File: src/rtl/audio_pkg.sv
// rtl/audio_pkg.sv - shared audio sample type and I2S frame geometry
package audio_pkg;

  typedef shortint sample_t;

  function automatic int frame_len(input int slot_bits, input int bclk_div);
    return 2 * slot_bits * bclk_div;
  endfunction

  localparam int FRAME = frame_len(32, 4);
  localparam int CNT_W = $clog2(FRAME);

endpackage

File: src/rtl/i2s_tx_if.sv
// rtl/i2s_tx_if.sv - sample-pair stream from the source stages into i2s_tx
interface i2s_tx_if #(
  parameter int SAMPLE_BITS = 16
);
  import audio_pkg::*;

  logic signed [SAMPLE_BITS-1:0] p_sample_l;
  logic signed [SAMPLE_BITS-1:0] p_sample_r;
  logic                          valid;
  logic                          sample_req;

  modport master (output p_sample_l, output p_sample_r, output valid, input sample_req);
  modport slave  (input p_sample_l, input p_sample_r, input valid, output sample_req);

endinterface

File: src/rtl/i2s_clkgen.sv
// rtl/i2s_clkgen.sv - frame counter (mclk divider, slot, channel) with registered bclk/lrclk
module i2s_clkgen
  import audio_pkg::*;
#(
  parameter int SLOT_BITS = 32,
  parameter int BCLK_DIV  = 4
) (
  input  logic                         mclk,
  input  logic                         rst,
  output logic                         bclk,
  output logic                         lrclk,
  output logic [$clog2(SLOT_BITS)-1:0] slot,
  output logic                         bit_last,
  output logic                         boundary
);

  localparam int DW = $clog2(BCLK_DIV);
  localparam int SW = $clog2(SLOT_BITS);
  localparam logic [DW-1:0] DIV_LAST  = DW'(BCLK_DIV - 1);
  localparam logic [DW-1:0] DIV_HALF  = DW'(BCLK_DIV / 2);
  localparam logic [SW-1:0] SLOT_LAST = SW'(SLOT_BITS - 1);

  // The frame count c is held as {lr, slot, div} so no wide divide is needed.
  logic [DW-1:0] div_q, div_d;
  logic [SW-1:0] slot_q, slot_d;
  logic          lr_q, lr_d;
  logic          bclk_q, bclk_d;

  always_comb begin
    div_d  = div_q + 1'b1;
    slot_d = slot_q;
    lr_d   = lr_q;
    if (div_q == DIV_LAST) begin
      div_d  = '0;
      slot_d = slot_q + 1'b1;
      if (slot_q == SLOT_LAST) begin
        slot_d = '0;
        lr_d   = ~lr_q;
      end
    end
    bclk_d = (div_d >= DIV_HALF);
  end

  always_ff @(posedge mclk or negedge rst) begin
    if (!rst) begin
      div_q  <= '0;
      slot_q <= '0;
      lr_q   <= 1'b0;
      bclk_q <= 1'b0;
    end else begin
      div_q  <= div_d;
      slot_q <= slot_d;
      lr_q   <= lr_d;
      bclk_q <= bclk_d;
    end
  end

  assign bclk     = bclk_q;
  assign lrclk    = lr_q;
  assign slot     = slot_q;
  assign bit_last = (div_q == DIV_LAST);
  assign boundary = lr_q & (slot_q == SLOT_LAST) & (div_q == DIV_LAST);

endmodule

File: src/rtl/i2s_tx.sv
// rtl/i2s_tx.sv - stereo I2S transmitter: pending/active sample buffers and MSB-first shifter
// I2S_TX_UNDERRUN_MUTE_EN: on underrun send silence instead of repeating the last pair.
module i2s_tx
  import audio_pkg::*;
#(
  parameter int SAMPLE_BITS = 16,
  parameter int SLOT_BITS   = 32,
  parameter int BCLK_DIV    = 4
) (
  input  logic     mclk,
  input  logic     rst,
  i2s_tx_if.slave  src,
  output logic     underrun,
  output logic     bclk,
  output logic     lrclk,
  output logic     sdata
);

  localparam int SW = $clog2(SLOT_BITS);
  localparam logic [SW-1:0] SLOT_LAST = SW'(SLOT_BITS - 1);
  localparam logic [SW-1:0] SAMP_LIM  = SW'(SAMPLE_BITS);

  logic          bit_last;
  logic          boundary;
  logic [SW-1:0] slot;

  i2s_clkgen #(
    .SLOT_BITS (SLOT_BITS),
    .BCLK_DIV  (BCLK_DIV)
  ) u_clkgen (
    .mclk     (mclk),
    .rst      (rst),
    .bclk     (bclk),
    .lrclk    (lrclk),
    .slot     (slot),
    .bit_last (bit_last),
    .boundary (boundary)
  );

  logic signed [SAMPLE_BITS-1:0] pend_l_q, pend_l_d, pend_r_q, pend_r_d;
  logic signed [SAMPLE_BITS-1:0] act_l_q, act_l_d, act_r_q, act_r_d;
  logic                          pend_full_q, pend_full_d;
  logic                          under_q, under_d;
  logic                          req_q, req_d;
  logic        [SAMPLE_BITS-1:0] sh_q, sh_d;
  logic                          sdata_q, sdata_d;

  always_comb begin
    pend_l_d    = pend_l_q;
    pend_r_d    = pend_r_q;
    pend_full_d = pend_full_q;
    act_l_d     = act_l_q;
    act_r_d     = act_r_q;
    under_d     = 1'b0;
    req_d       = 1'b0;

    if (boundary) begin
      req_d = 1'b1;
      // A pair arriving on the boundary itself bypasses the pending slot.
      if (src.valid) begin
        act_l_d     = src.p_sample_l;
        act_r_d     = src.p_sample_r;
        pend_full_d = 1'b0;
      end else if (pend_full_q) begin
        act_l_d     = pend_l_q;
        act_r_d     = pend_r_q;
        pend_full_d = 1'b0;
      end else begin
        under_d = 1'b1;
`ifdef I2S_TX_UNDERRUN_MUTE_EN
        act_l_d = '0;
        act_r_d = '0;
`else
        act_l_d = act_l_q;
        act_r_d = act_r_q;
`endif
      end
    end else if (src.valid) begin
      pend_l_d    = src.p_sample_l;
      pend_r_d    = src.p_sample_r;
      pend_full_d = 1'b1;
    end
  end

  // sdata moves only when the next slot begins, one bclk behind lrclk.
  always_comb begin
    sh_d    = sh_q;
    sdata_d = sdata_q;
    if (bit_last) begin
      if (slot == SLOT_LAST) begin
        sdata_d = 1'b0;
        sh_d    = lrclk ? act_l_d : act_r_d;
      end else if (slot < SAMP_LIM) begin
        sdata_d = sh_q[SAMPLE_BITS-1];
        sh_d    = sh_q << 1;
      end else begin
        sdata_d = 1'b0;
      end
    end
  end

  always_ff @(posedge mclk or negedge rst) begin
    if (!rst) begin
      pend_l_q    <= '0;
      pend_r_q    <= '0;
      pend_full_q <= 1'b0;
      act_l_q     <= '0;
      act_r_q     <= '0;
      under_q     <= 1'b0;
      req_q       <= 1'b0;
      sh_q        <= '0;
      sdata_q     <= 1'b0;
    end else begin
      pend_l_q    <= pend_l_d;
      pend_r_q    <= pend_r_d;
      pend_full_q <= pend_full_d;
      act_l_q     <= act_l_d;
      act_r_q     <= act_r_d;
      under_q     <= under_d;
      req_q       <= req_d;
      sh_q        <= sh_d;
      sdata_q     <= sdata_d;
    end
  end

  assign underrun       = under_q;
  assign src.sample_req = req_q;
  assign sdata          = sdata_q;

endmodule

File: src/flat_wrapper.sv
// flat-port wrapper written by rule: the top's interface ports become plain ports
module i2s_tx_flat import audio_pkg::*;
#(
  parameter int SAMPLE_BITS = 16,
  parameter int SLOT_BITS   = 32,
  parameter int BCLK_DIV    = 4
)
  (mclk, rst, underrun, bclk, lrclk, sdata, src_p_sample_l, src_p_sample_r, src_valid, src_sample_req);
  i2s_tx_if #(.SAMPLE_BITS(SAMPLE_BITS)) src_i ();
  input  logic mclk;
  input  logic rst;
  output logic underrun;
  output logic bclk;
  output logic lrclk;
  output logic sdata;
  input wire logic [$bits(src_i.p_sample_l)-1:0] src_p_sample_l;
  input wire logic [$bits(src_i.p_sample_r)-1:0] src_p_sample_r;
  input wire logic [$bits(src_i.valid)-1:0] src_valid;
  output wire logic [$bits(src_i.sample_req)-1:0] src_sample_req;
  assign src_i.p_sample_l = src_p_sample_l;
  assign src_i.p_sample_r = src_p_sample_r;
  assign src_i.valid = src_valid;
  assign src_sample_req = src_i.sample_req;
  i2s_tx #(.SAMPLE_BITS(SAMPLE_BITS), .SLOT_BITS(SLOT_BITS), .BCLK_DIV(BCLK_DIV)) u_core (.mclk(mclk), .rst(rst), .src(src_i), .underrun(underrun), .bclk(bclk), .lrclk(lrclk), .sdata(sdata));
endmodule
File: config.mk
export PLATFORM = asap7
export DESIGN_NAME = i2s_tx_flat
export DESIGN_NICKNAME = d
export VERILOG_FILES = /design/src/rtl/audio_pkg.sv /design/src/rtl/i2s_tx_if.sv /design/src/rtl/i2s_clkgen.sv /design/src/rtl/i2s_tx.sv /design/src/flat_wrapper.sv
export SDC_FILE = /design/constraint.sdc
export NUM_CORES = 1
export LEC_CHECK = 0
export ABC_CLOCK_PERIOD_IN_PS = 588
export BUFFER_PORTS_ARGS = -buffer_cell BUFx2_ASAP7_75t_R
export CORE_MARGIN = 1
export CORE_UTILIZATION = 45
export CORNER = BC
export CTS_BUF_LIST = BUFx16f_ASAP7_75t_R
export CTS_CLUSTER_SIZE = 16
export DETAILED_ROUTE_END_ITERATION = 10
export PLACE_DENSITY = 0.66
export RECOVER_POWER = 50
export REMOVE_ABC_BUFFERS = 1
export SLEW_MARGIN = 0
export SYNTH_ARGS = -nofsm -noshare
export SYNTH_HDL_FRONTEND = slang
export SYNTH_HIERARCHICAL = 1
export SYNTH_MINIMUM_KEEP_SIZE = 0
export SYNTH_SLANG_ARGS = --single-unit
File: constraint.sdc
# times in ps, capacitances in fF
create_clock -name mclk -period 588 [get_ports mclk]
set_input_delay 29.4 -clock mclk [delete_from_list [all_inputs] [get_ports mclk]]
set_output_delay 29.4 -clock mclk [all_outputs]
set_load 2 [all_outputs]
==> results of run 1 <==
==> cells in the mapped netlist, types with 2 or more instances <==
cell / number / area share [%]
DFFASRHQNx1: 92 / 48
AO32x1: 76 / 12
INVx1: 74 / 4.5
OAI21x1: 47 / 7.6
NOR2x1: 38 / 4.6
AND2x2: 37 / 4.5
AO21x1: 34 / 4.1
OR2x2: 29 / 3.5
BUFx2: 26 / 2.6
NAND2x1: 15 / 1.8
BUFx6f: 5 / 1.0
BUFx3: 4 / 0.48
XNOR2x2: 4 / 0.89
BUFx4f: 3 / 0.48
AND3x1: 2 / 0.24
AOI221x1: 2 / 0.56
INVx2: 2 / 0.16
OA21x2: 2 / 0.28
TIEHIx1: 2 / 0.12
==> registers in the layout, summed over array words and instances (netlist names), 5 cells and up <==
register	count
u_core/act_l_q	16
u_core/act_r_q	16
u_core/pend_l_q	16
u_core/pend_r_q	16
u_core/sh_q	16
u_core/u_clkgen/slot	5
==> routing by layer <==
| layer | track usage, % | share of wire (%) | wire (um) |
|---|---|---|---|
| M7 | 0 | 0 | 0 |
| M6 | 0 | 0 | 0 |
| M5 | 3.47 | 3.7 | 50 |
| M4 | 1.53 | 8.6 | 115 |
| M3 | 15.2 | 48 | 644 |
| M2 | 18.0 | 39 | 527 |
==> cell families (layout without fill, tap and decap cells) <==
logic type / Yosys count / in the layout / share of synthesized area, %
simple gates: 126 / 126 / 15.5
flops: 92 / 92 / 48.1
buf+inv: 115 / 132 / 9.58
compound gates: 164 / 164 / 25.3
other cells: 2 / 92 / 0.121
xor+xnor: 6 / 6 / 1.35
==> layout make-up <==
class                      instances  share of cell area, %
clock inverter                     6                  0.393
multi-input combinational        296                   37.4
sequential                        92                   42.7
inverter                          76                   4.10
clock buffer                       9                   3.53
timing repair buffer              41                   3.68
tie                               92                   4.93
tap                               92                   3.28
==> power by group through the flow <==
stage               registers, mW  clock network, mW  logic (mW)
finish                      0.193              0.234      0.0360
CTS                         0.193              0.236      0.0359
global placement            0.196                  0      0.0354
global route                0.193              0.244      0.0385
floorplan                   0.195                  0      0.0226
detailed placement          0.196                  0      0.0357
==> stage by stage <==
| stage | hold WS, ps | cells | power [mW] | worst slack [ps] |
|---|---|---|---|---|
| floorplan | 12.5 | 556 | 0.218 | 178 |
| global placement | 39.5 | 689 | 0.231 | 176 |
| detailed placement | 39.8 | 689 | 0.232 | 171 |
| CTS | 2.70 | 704 | 0.465 | 169 |
| global route | 3.85 | 704 | 0.475 | 138 |
| finish | 5.30 | 704 | 0.463 | 150 |
==> how the worst min path moves through the flow <==
| stage | startpoint | end | slack [ps] |
|---|---|---|---|
| global route | src_p_sample_l[7] | u_core/pend_l_q[7] | 4 |
| finish | src_p_sample_l[7] | u_core/pend_l_q[7] | 5 |
| floorplan | rst | u_core/act_l_q[0] | 12 |
| detailed placement | u_core/act_l_q[0] | u_core/act_l_q[0] | 40 |
| global placement | u_core/act_l_q[0] | u_core/act_l_q[0] | 39 |
| CTS | src_p_sample_l[7] | u_core/pend_l_q[7] | 3 |
==> results.py, run 1 <==
metrics = {
    "worst_setup_path": {
        "critical_path_depth": 8,
        "critPathCapture": "u_core/pend_r_q[7]",
        "r2r_slack_ps": 150,
        "startpoint_type": "flop",
        "rr_worst_depth": 8,
        "end_kind": "flop",
        "arrival_ps": 462,
        "cp_slowest_cell": "AND2x2",
        "r2r-start": "u_core/u_clkgen/div_q[0]",
        "crit_fanout": 64,
        "path_buf_inv": 2,
        "max_stage_delay_ps": 96,
        "cp.required_ps": 611,
        "crit_type": "flop to flop",
        "cp_cell_sequence": "OR5x1 -> OR3x2 -> NOR2x1 -> BUFx3 -> INVx1 -> AND2x2 -> NOR2x1 -> AO21x1",
        "crit_start": "u_core/u_clkgen/div_q[0]",
        "timing.rr.end": "u_core/pend_r_q[7]",
        "crit_top_cell": "NOR2x1",
        "critPathTopFamily": "simple AND/OR/NAND/NOR gates",
    },
    "layout": {
        "fill_cells": 852,
        "final_nets": 643,
        "utilization_pct": 52.1,
        "final_cell_mix": "DFFASRHQNx1 (92), TIEHIx1 (92), INVx1 (76), AO32x1 (76), OAI21x1 (47)",
        "multiInputGateArea_um2": 30.5,
        "drive_gt1_share_pct": 21.6,
        "synthToLayoutAreaGrowth_pct": 12.8,
        "regArea_um2": 34.9,
        "diodes": 0,
        "design_area_um2": 81.7,
    },
    "sta": {
        "fin_tns_setup_ps": 0,
        "hold_violations": 0,
        "fin_crit_ps": 438,
        "slew_headroom_pct": 19.0,
        "clock-skew-final_ps": 2.73,
        "rsz0062_at_grt": "false",
        "post-route-period-util_pct": 74.6,
        "worst_pin_slew_ps": 259,
        "finalSetupViolCount": 0,
        "finalMaxSlewViolations": 0,
        "fmax_ghz": 2.28,
    },
    "clocking": {
        "cts_max_path_buffers": 2,
        "numCtsBuffers": 9,
        "hold_buffers": 0,
        "cts_max_level": 3,
        "cts_tree": "done",
        "post_cts.repair.setup_buffers": 0,
        "cts.clk_slew.worst_paths_ps": 9,
        "cts_resized": 0,
        "insertion_delay_ps": 38,
        "cts.sinks": 92,
        "root_buffer": "BUFx16f",
    },
    "synth": {
        "synth-seq-cells": 92,
        "async_flop_share_pct": 100,
        "synth_area_um2": 72.4,
        "synth_cell_types": 30,
        "avgSynthCellArea_um2": 0.143,
        "ys.flop_type": "DFFASRHQNx1",
        "netlist_instances": 505,
        "ys.warnings.count": 34,
        "synth-seq-area-share_pct": 48.1,
    },
    "power": {
        "p_sw_uw": 121,
        "pwr-share-seq_pct": 41.7,
        "p_leak_nw": 42.3,
        "internal_power_uw": 342,
        "power_frac_comb_pct": 7.8,
        "p_clk_share_pct": 50.5,
        "powerDensity_nw_per_um2": 5670,
        "netSwitchingFraction_pct": 26.1,
        "peakVddDrop_mv": 1.82,
    },
    "status": {
        "status": "finished clean",
    },
    "grt": {
        "grt_pass1_wl_mm": 2.14,
        "grt_util_all_layers_pct": 7.77,
        "grt_overflow_total": 0,
        "grt_max_degree": 65,
        "grt_pass1_vias": 4539,
    },
    "job": {
        "cap_violations": 0,
    },
    "detailed_routing": {
        "drt-wirelength-per-cell_um": 1.90,
        "viasPerCell": 7.05,
        "drtIter0Drc": 178,
        "dr.pass1.iters": 4,
        "num_vias": 4964,
        "wirelength_mm": 1.34,
        "drtAntennaViolNets": 0,
        "drc_errors": 0,
    },
    "floorplan": {
        "start_util_pct": 46.2,
        "die_height_um": 14.7,
        "dieArea_um2": 216,
        "fp.coreArea_um2": 157,
        "ios": 40,
        "die_w_um": 14.7,
        "rows": 46,
    },
    "hold_path": {
        "min_path_cells": 2,
        "hold_path_class": "input port to flop",
    },
    "place": {
        "place.gp.congestion": 0.523,
        "dpl_cell_area_um2": 78.5,
        "place_hpwl_um": 848,
        "port-buffer-count": 39,
    },
}
No activity file was read; power rests on OpenSTA's default activity.
==> inputs of run 2 (changes only) <==
Settings changed: ABC_CLOCK_PERIOD_IN_PS 588 to 436.
Clock period 588 ps to 436 ps, I/O delays scaled along.
==> run 2 against run 1 <==
  * Worst hold slack worse by 3.7 ps
  * Total power up 37%
  * Clock power increased by 36%
  * Worst setup slack got worse by 50 ps
  * Critical endpoint is now u_core/pend_r_q[6]
  * Largest cell class unchanged
  * Highest routed layer unchanged
==> results.py, run 2 (synthesis gave the netlist of run 1 again) <==
metrics = {
    "status": {
        "status": "finished clean",
    },
    "power": {
        "total_power_uw": 634,
        "powerDensity_nw_per_um2": 7520,
        "peakVddDrop_mv": 2.40,
        "p_leak_nw": 44.0,
    },
    "floorplan": {
        "fp.coreArea_um2": 157,
        "dieArea_um2": 216,
        "start_util_pct": 46.2,
        "die_w_um": 14.7,
        "die_height_um": 14.7,
        "ios": 40,
        "rows": 46,
    },
    "detailed_routing": {
        "drtIter0Drc": 145,
        "viasPerCell": 7.04,
        "drc_errors": 0,
        "drt-wirelength-per-cell_um": 1.93,
        "drtAntennaViolNets": 0,
        "wirelength_mm": 1.43,
        "dr.pass1.iters": 4,
        "num_vias": 5192,
    },
    "place": {
        "pre_cts_slack_ps": 104,
        "place.gp.congestion": 0.514,
        "place_hpwl_um": 853,
        "port-buffer-count": 39,
        "dp_cells": 692,
    },
    "clocking": {
        "cts.clk_slew.worst_paths_ps": 10,
        "cts_resized": 0,
        "numCtsBuffers": 9,
        "cts_tree": "done",
        "cts_max_path_buffers": 2,
        "insertion_delay_ps": 39,
        "cts.sinks": 92,
        "root_buffer": "BUFx16f",
        "cts_max_level": 3,
    },
    "sta": {
        "fin_tns_setup_ps": 0,
        "holdWs_ps": 1.59,
        "worst_pin_slew_ps": 264,
        "finalSetupViolCount": 0,
        "slew_headroom_pct": 17.4,
        "finalMaxSlewViolations": 0,
        "fin_crit_ps": 336,
        "clock-skew-final_ps": 3.43,
        "hold_violations": 0,
        "timing.final.ws_setup_ps": 99.7,
        "rsz0062_at_grt": "false",
        "post-route-period-util_pct": 77.1,
        "fmax_ghz": 2.97,
    },
    "worst_setup_path": {
        "arrival_ps": 359,
        "cp_cell_sequence": "OR5x1 -> OR3x2 -> NOR2x1 -> INVx1 -> BUFx3 -> AND2x2 -> NOR2x1 -> AO21x1",
        "cp_slowest_cell": "AND2x2",
        "crit_type": "flop to flop",
        "crit_top_cell": "NOR2x1",
        "critPathTopFamily": "simple AND/OR/NAND/NOR gates",
        "end_kind": "flop",
        "startpoint_type": "flop",
        "crit_fanout": 64,
        "cp.required_ps": 458,
        "max_stage_delay_ps": 93,
        "path_buf_inv": 2,
    },
    "job": {
        "cap_violations": 0,
    },
    "grt": {
        "grt_pass1_vias": 4858,
        "grt_max_degree": 65,
        "grt_pass1_wl_mm": 2.29,
        "grt_overflow_total": 0,
        "grt_util_all_layers_pct": 8.33,
    },
    "hold_path": {
        "hold_path_class": "input port to flop",
    },
    "layout": {
        "stdcell_count": 738,
        "synthToLayoutAreaGrowth_pct": 16.2,
        "final_cell_mix": "DFFASRHQNx1 (92), TIEHIx1 (92), INVx1 (77)",
        "drive_gt1_share_pct": 25.5,
        "final_nets": 677,
        "diodes": 0,
    },
}
==> run 2: cell count changes in the layout (fill, tap and decap cells not counted) <==
cell / delta
BUFx2: +31
BUFx3: +3
INVx2: -2
INVx1: +1
INVx3: +1
==> run 2: layout make-up <==
type                            count  area, um^2
Fill cell                         841        72.7
Sequential cell                    92        34.9
Multi-Input combinational cell    296        30.5
Timing Repair Buffer               75        5.53
Tie cell                           92        4.02
Inverter                           76        3.35
Clock buffer                        9        2.89
Tap cell                           92        2.68
Clock inverter                      6       0.321
==> run 2: what timing repair did <==
| action | CTS | global route |
|---|---|---|
| hold buffers | 30 | 1 |
| endpoints found under the hold margin | 30 | 1 |
| setup buffers | 0 | 0 |
| endpoints found under the setup margin | 0 | 0 |
==> run 2: power breakdown <==
part           switching, mW  total [mW]  leakage (nW)  internal [mW]
Clock                  0.127       0.318          3.10          0.191
Sequential           0.00750       0.260          10.8          0.253
Combinational         0.0329      0.0551          30.1         0.0221
Total                  0.168       0.634          44.0          0.466
==> run 2: path summary, 6_finish.rpt <==
path                                          start                   to  cells past startpoint  slack, ps
max                        u_core/u_clkgen/div_q[0]   u_core/pend_r_q[6]                      8        100
min                              src_p_sample_r[11]  u_core/pend_r_q[11]                      2          2
max reg2reg                u_core/u_clkgen/div_q[0]   u_core/pend_r_q[6]                      8        100
min reg2reg                       u_core/act_l_q[0]    u_core/act_l_q[0]                      1         40
max in group asynchronous                       rst    u_core/act_l_q[2]                      2        306
min in group asynchronous                       rst   u_core/pend_l_q[2]                      1         14
==> run 2: metal layers <==
layer / global-route usage, % / up-vias / routed length [um]
M5: 2.97 / 0 / 43
M1: - / 1914 / -
M3: 17.3 / 290 / 731
M4: 1.71 / 37 / 114
M6: 0 / 0 / 0
M2: 18.7 / 2951 / 536
M7: 0 / - / 0
==> run 2: stage by stage <==
| step | util, % | cell area (um^2) |
|---|---|---|
| global placement | 50.2 | 78.8 |
| detailed placement | 50.2 | 78.8 |
| global route | 53.7 | 84.2 |
| floorplan | - | 72.8 |
| CTS | 53.6 | 84.2 |
| finish | 53.7 | 84.2 |
==> run 2: worst register-to-register path, stage delays in order (launching register included) <==
cell	delay, ps
DFFASRHQNx1	55
OR5x1	45
OR3x2	32
NOR2x1	11
INVx1	7
BUFx3	28
AND2x2	95
NOR2x1	34
AO21x1	15
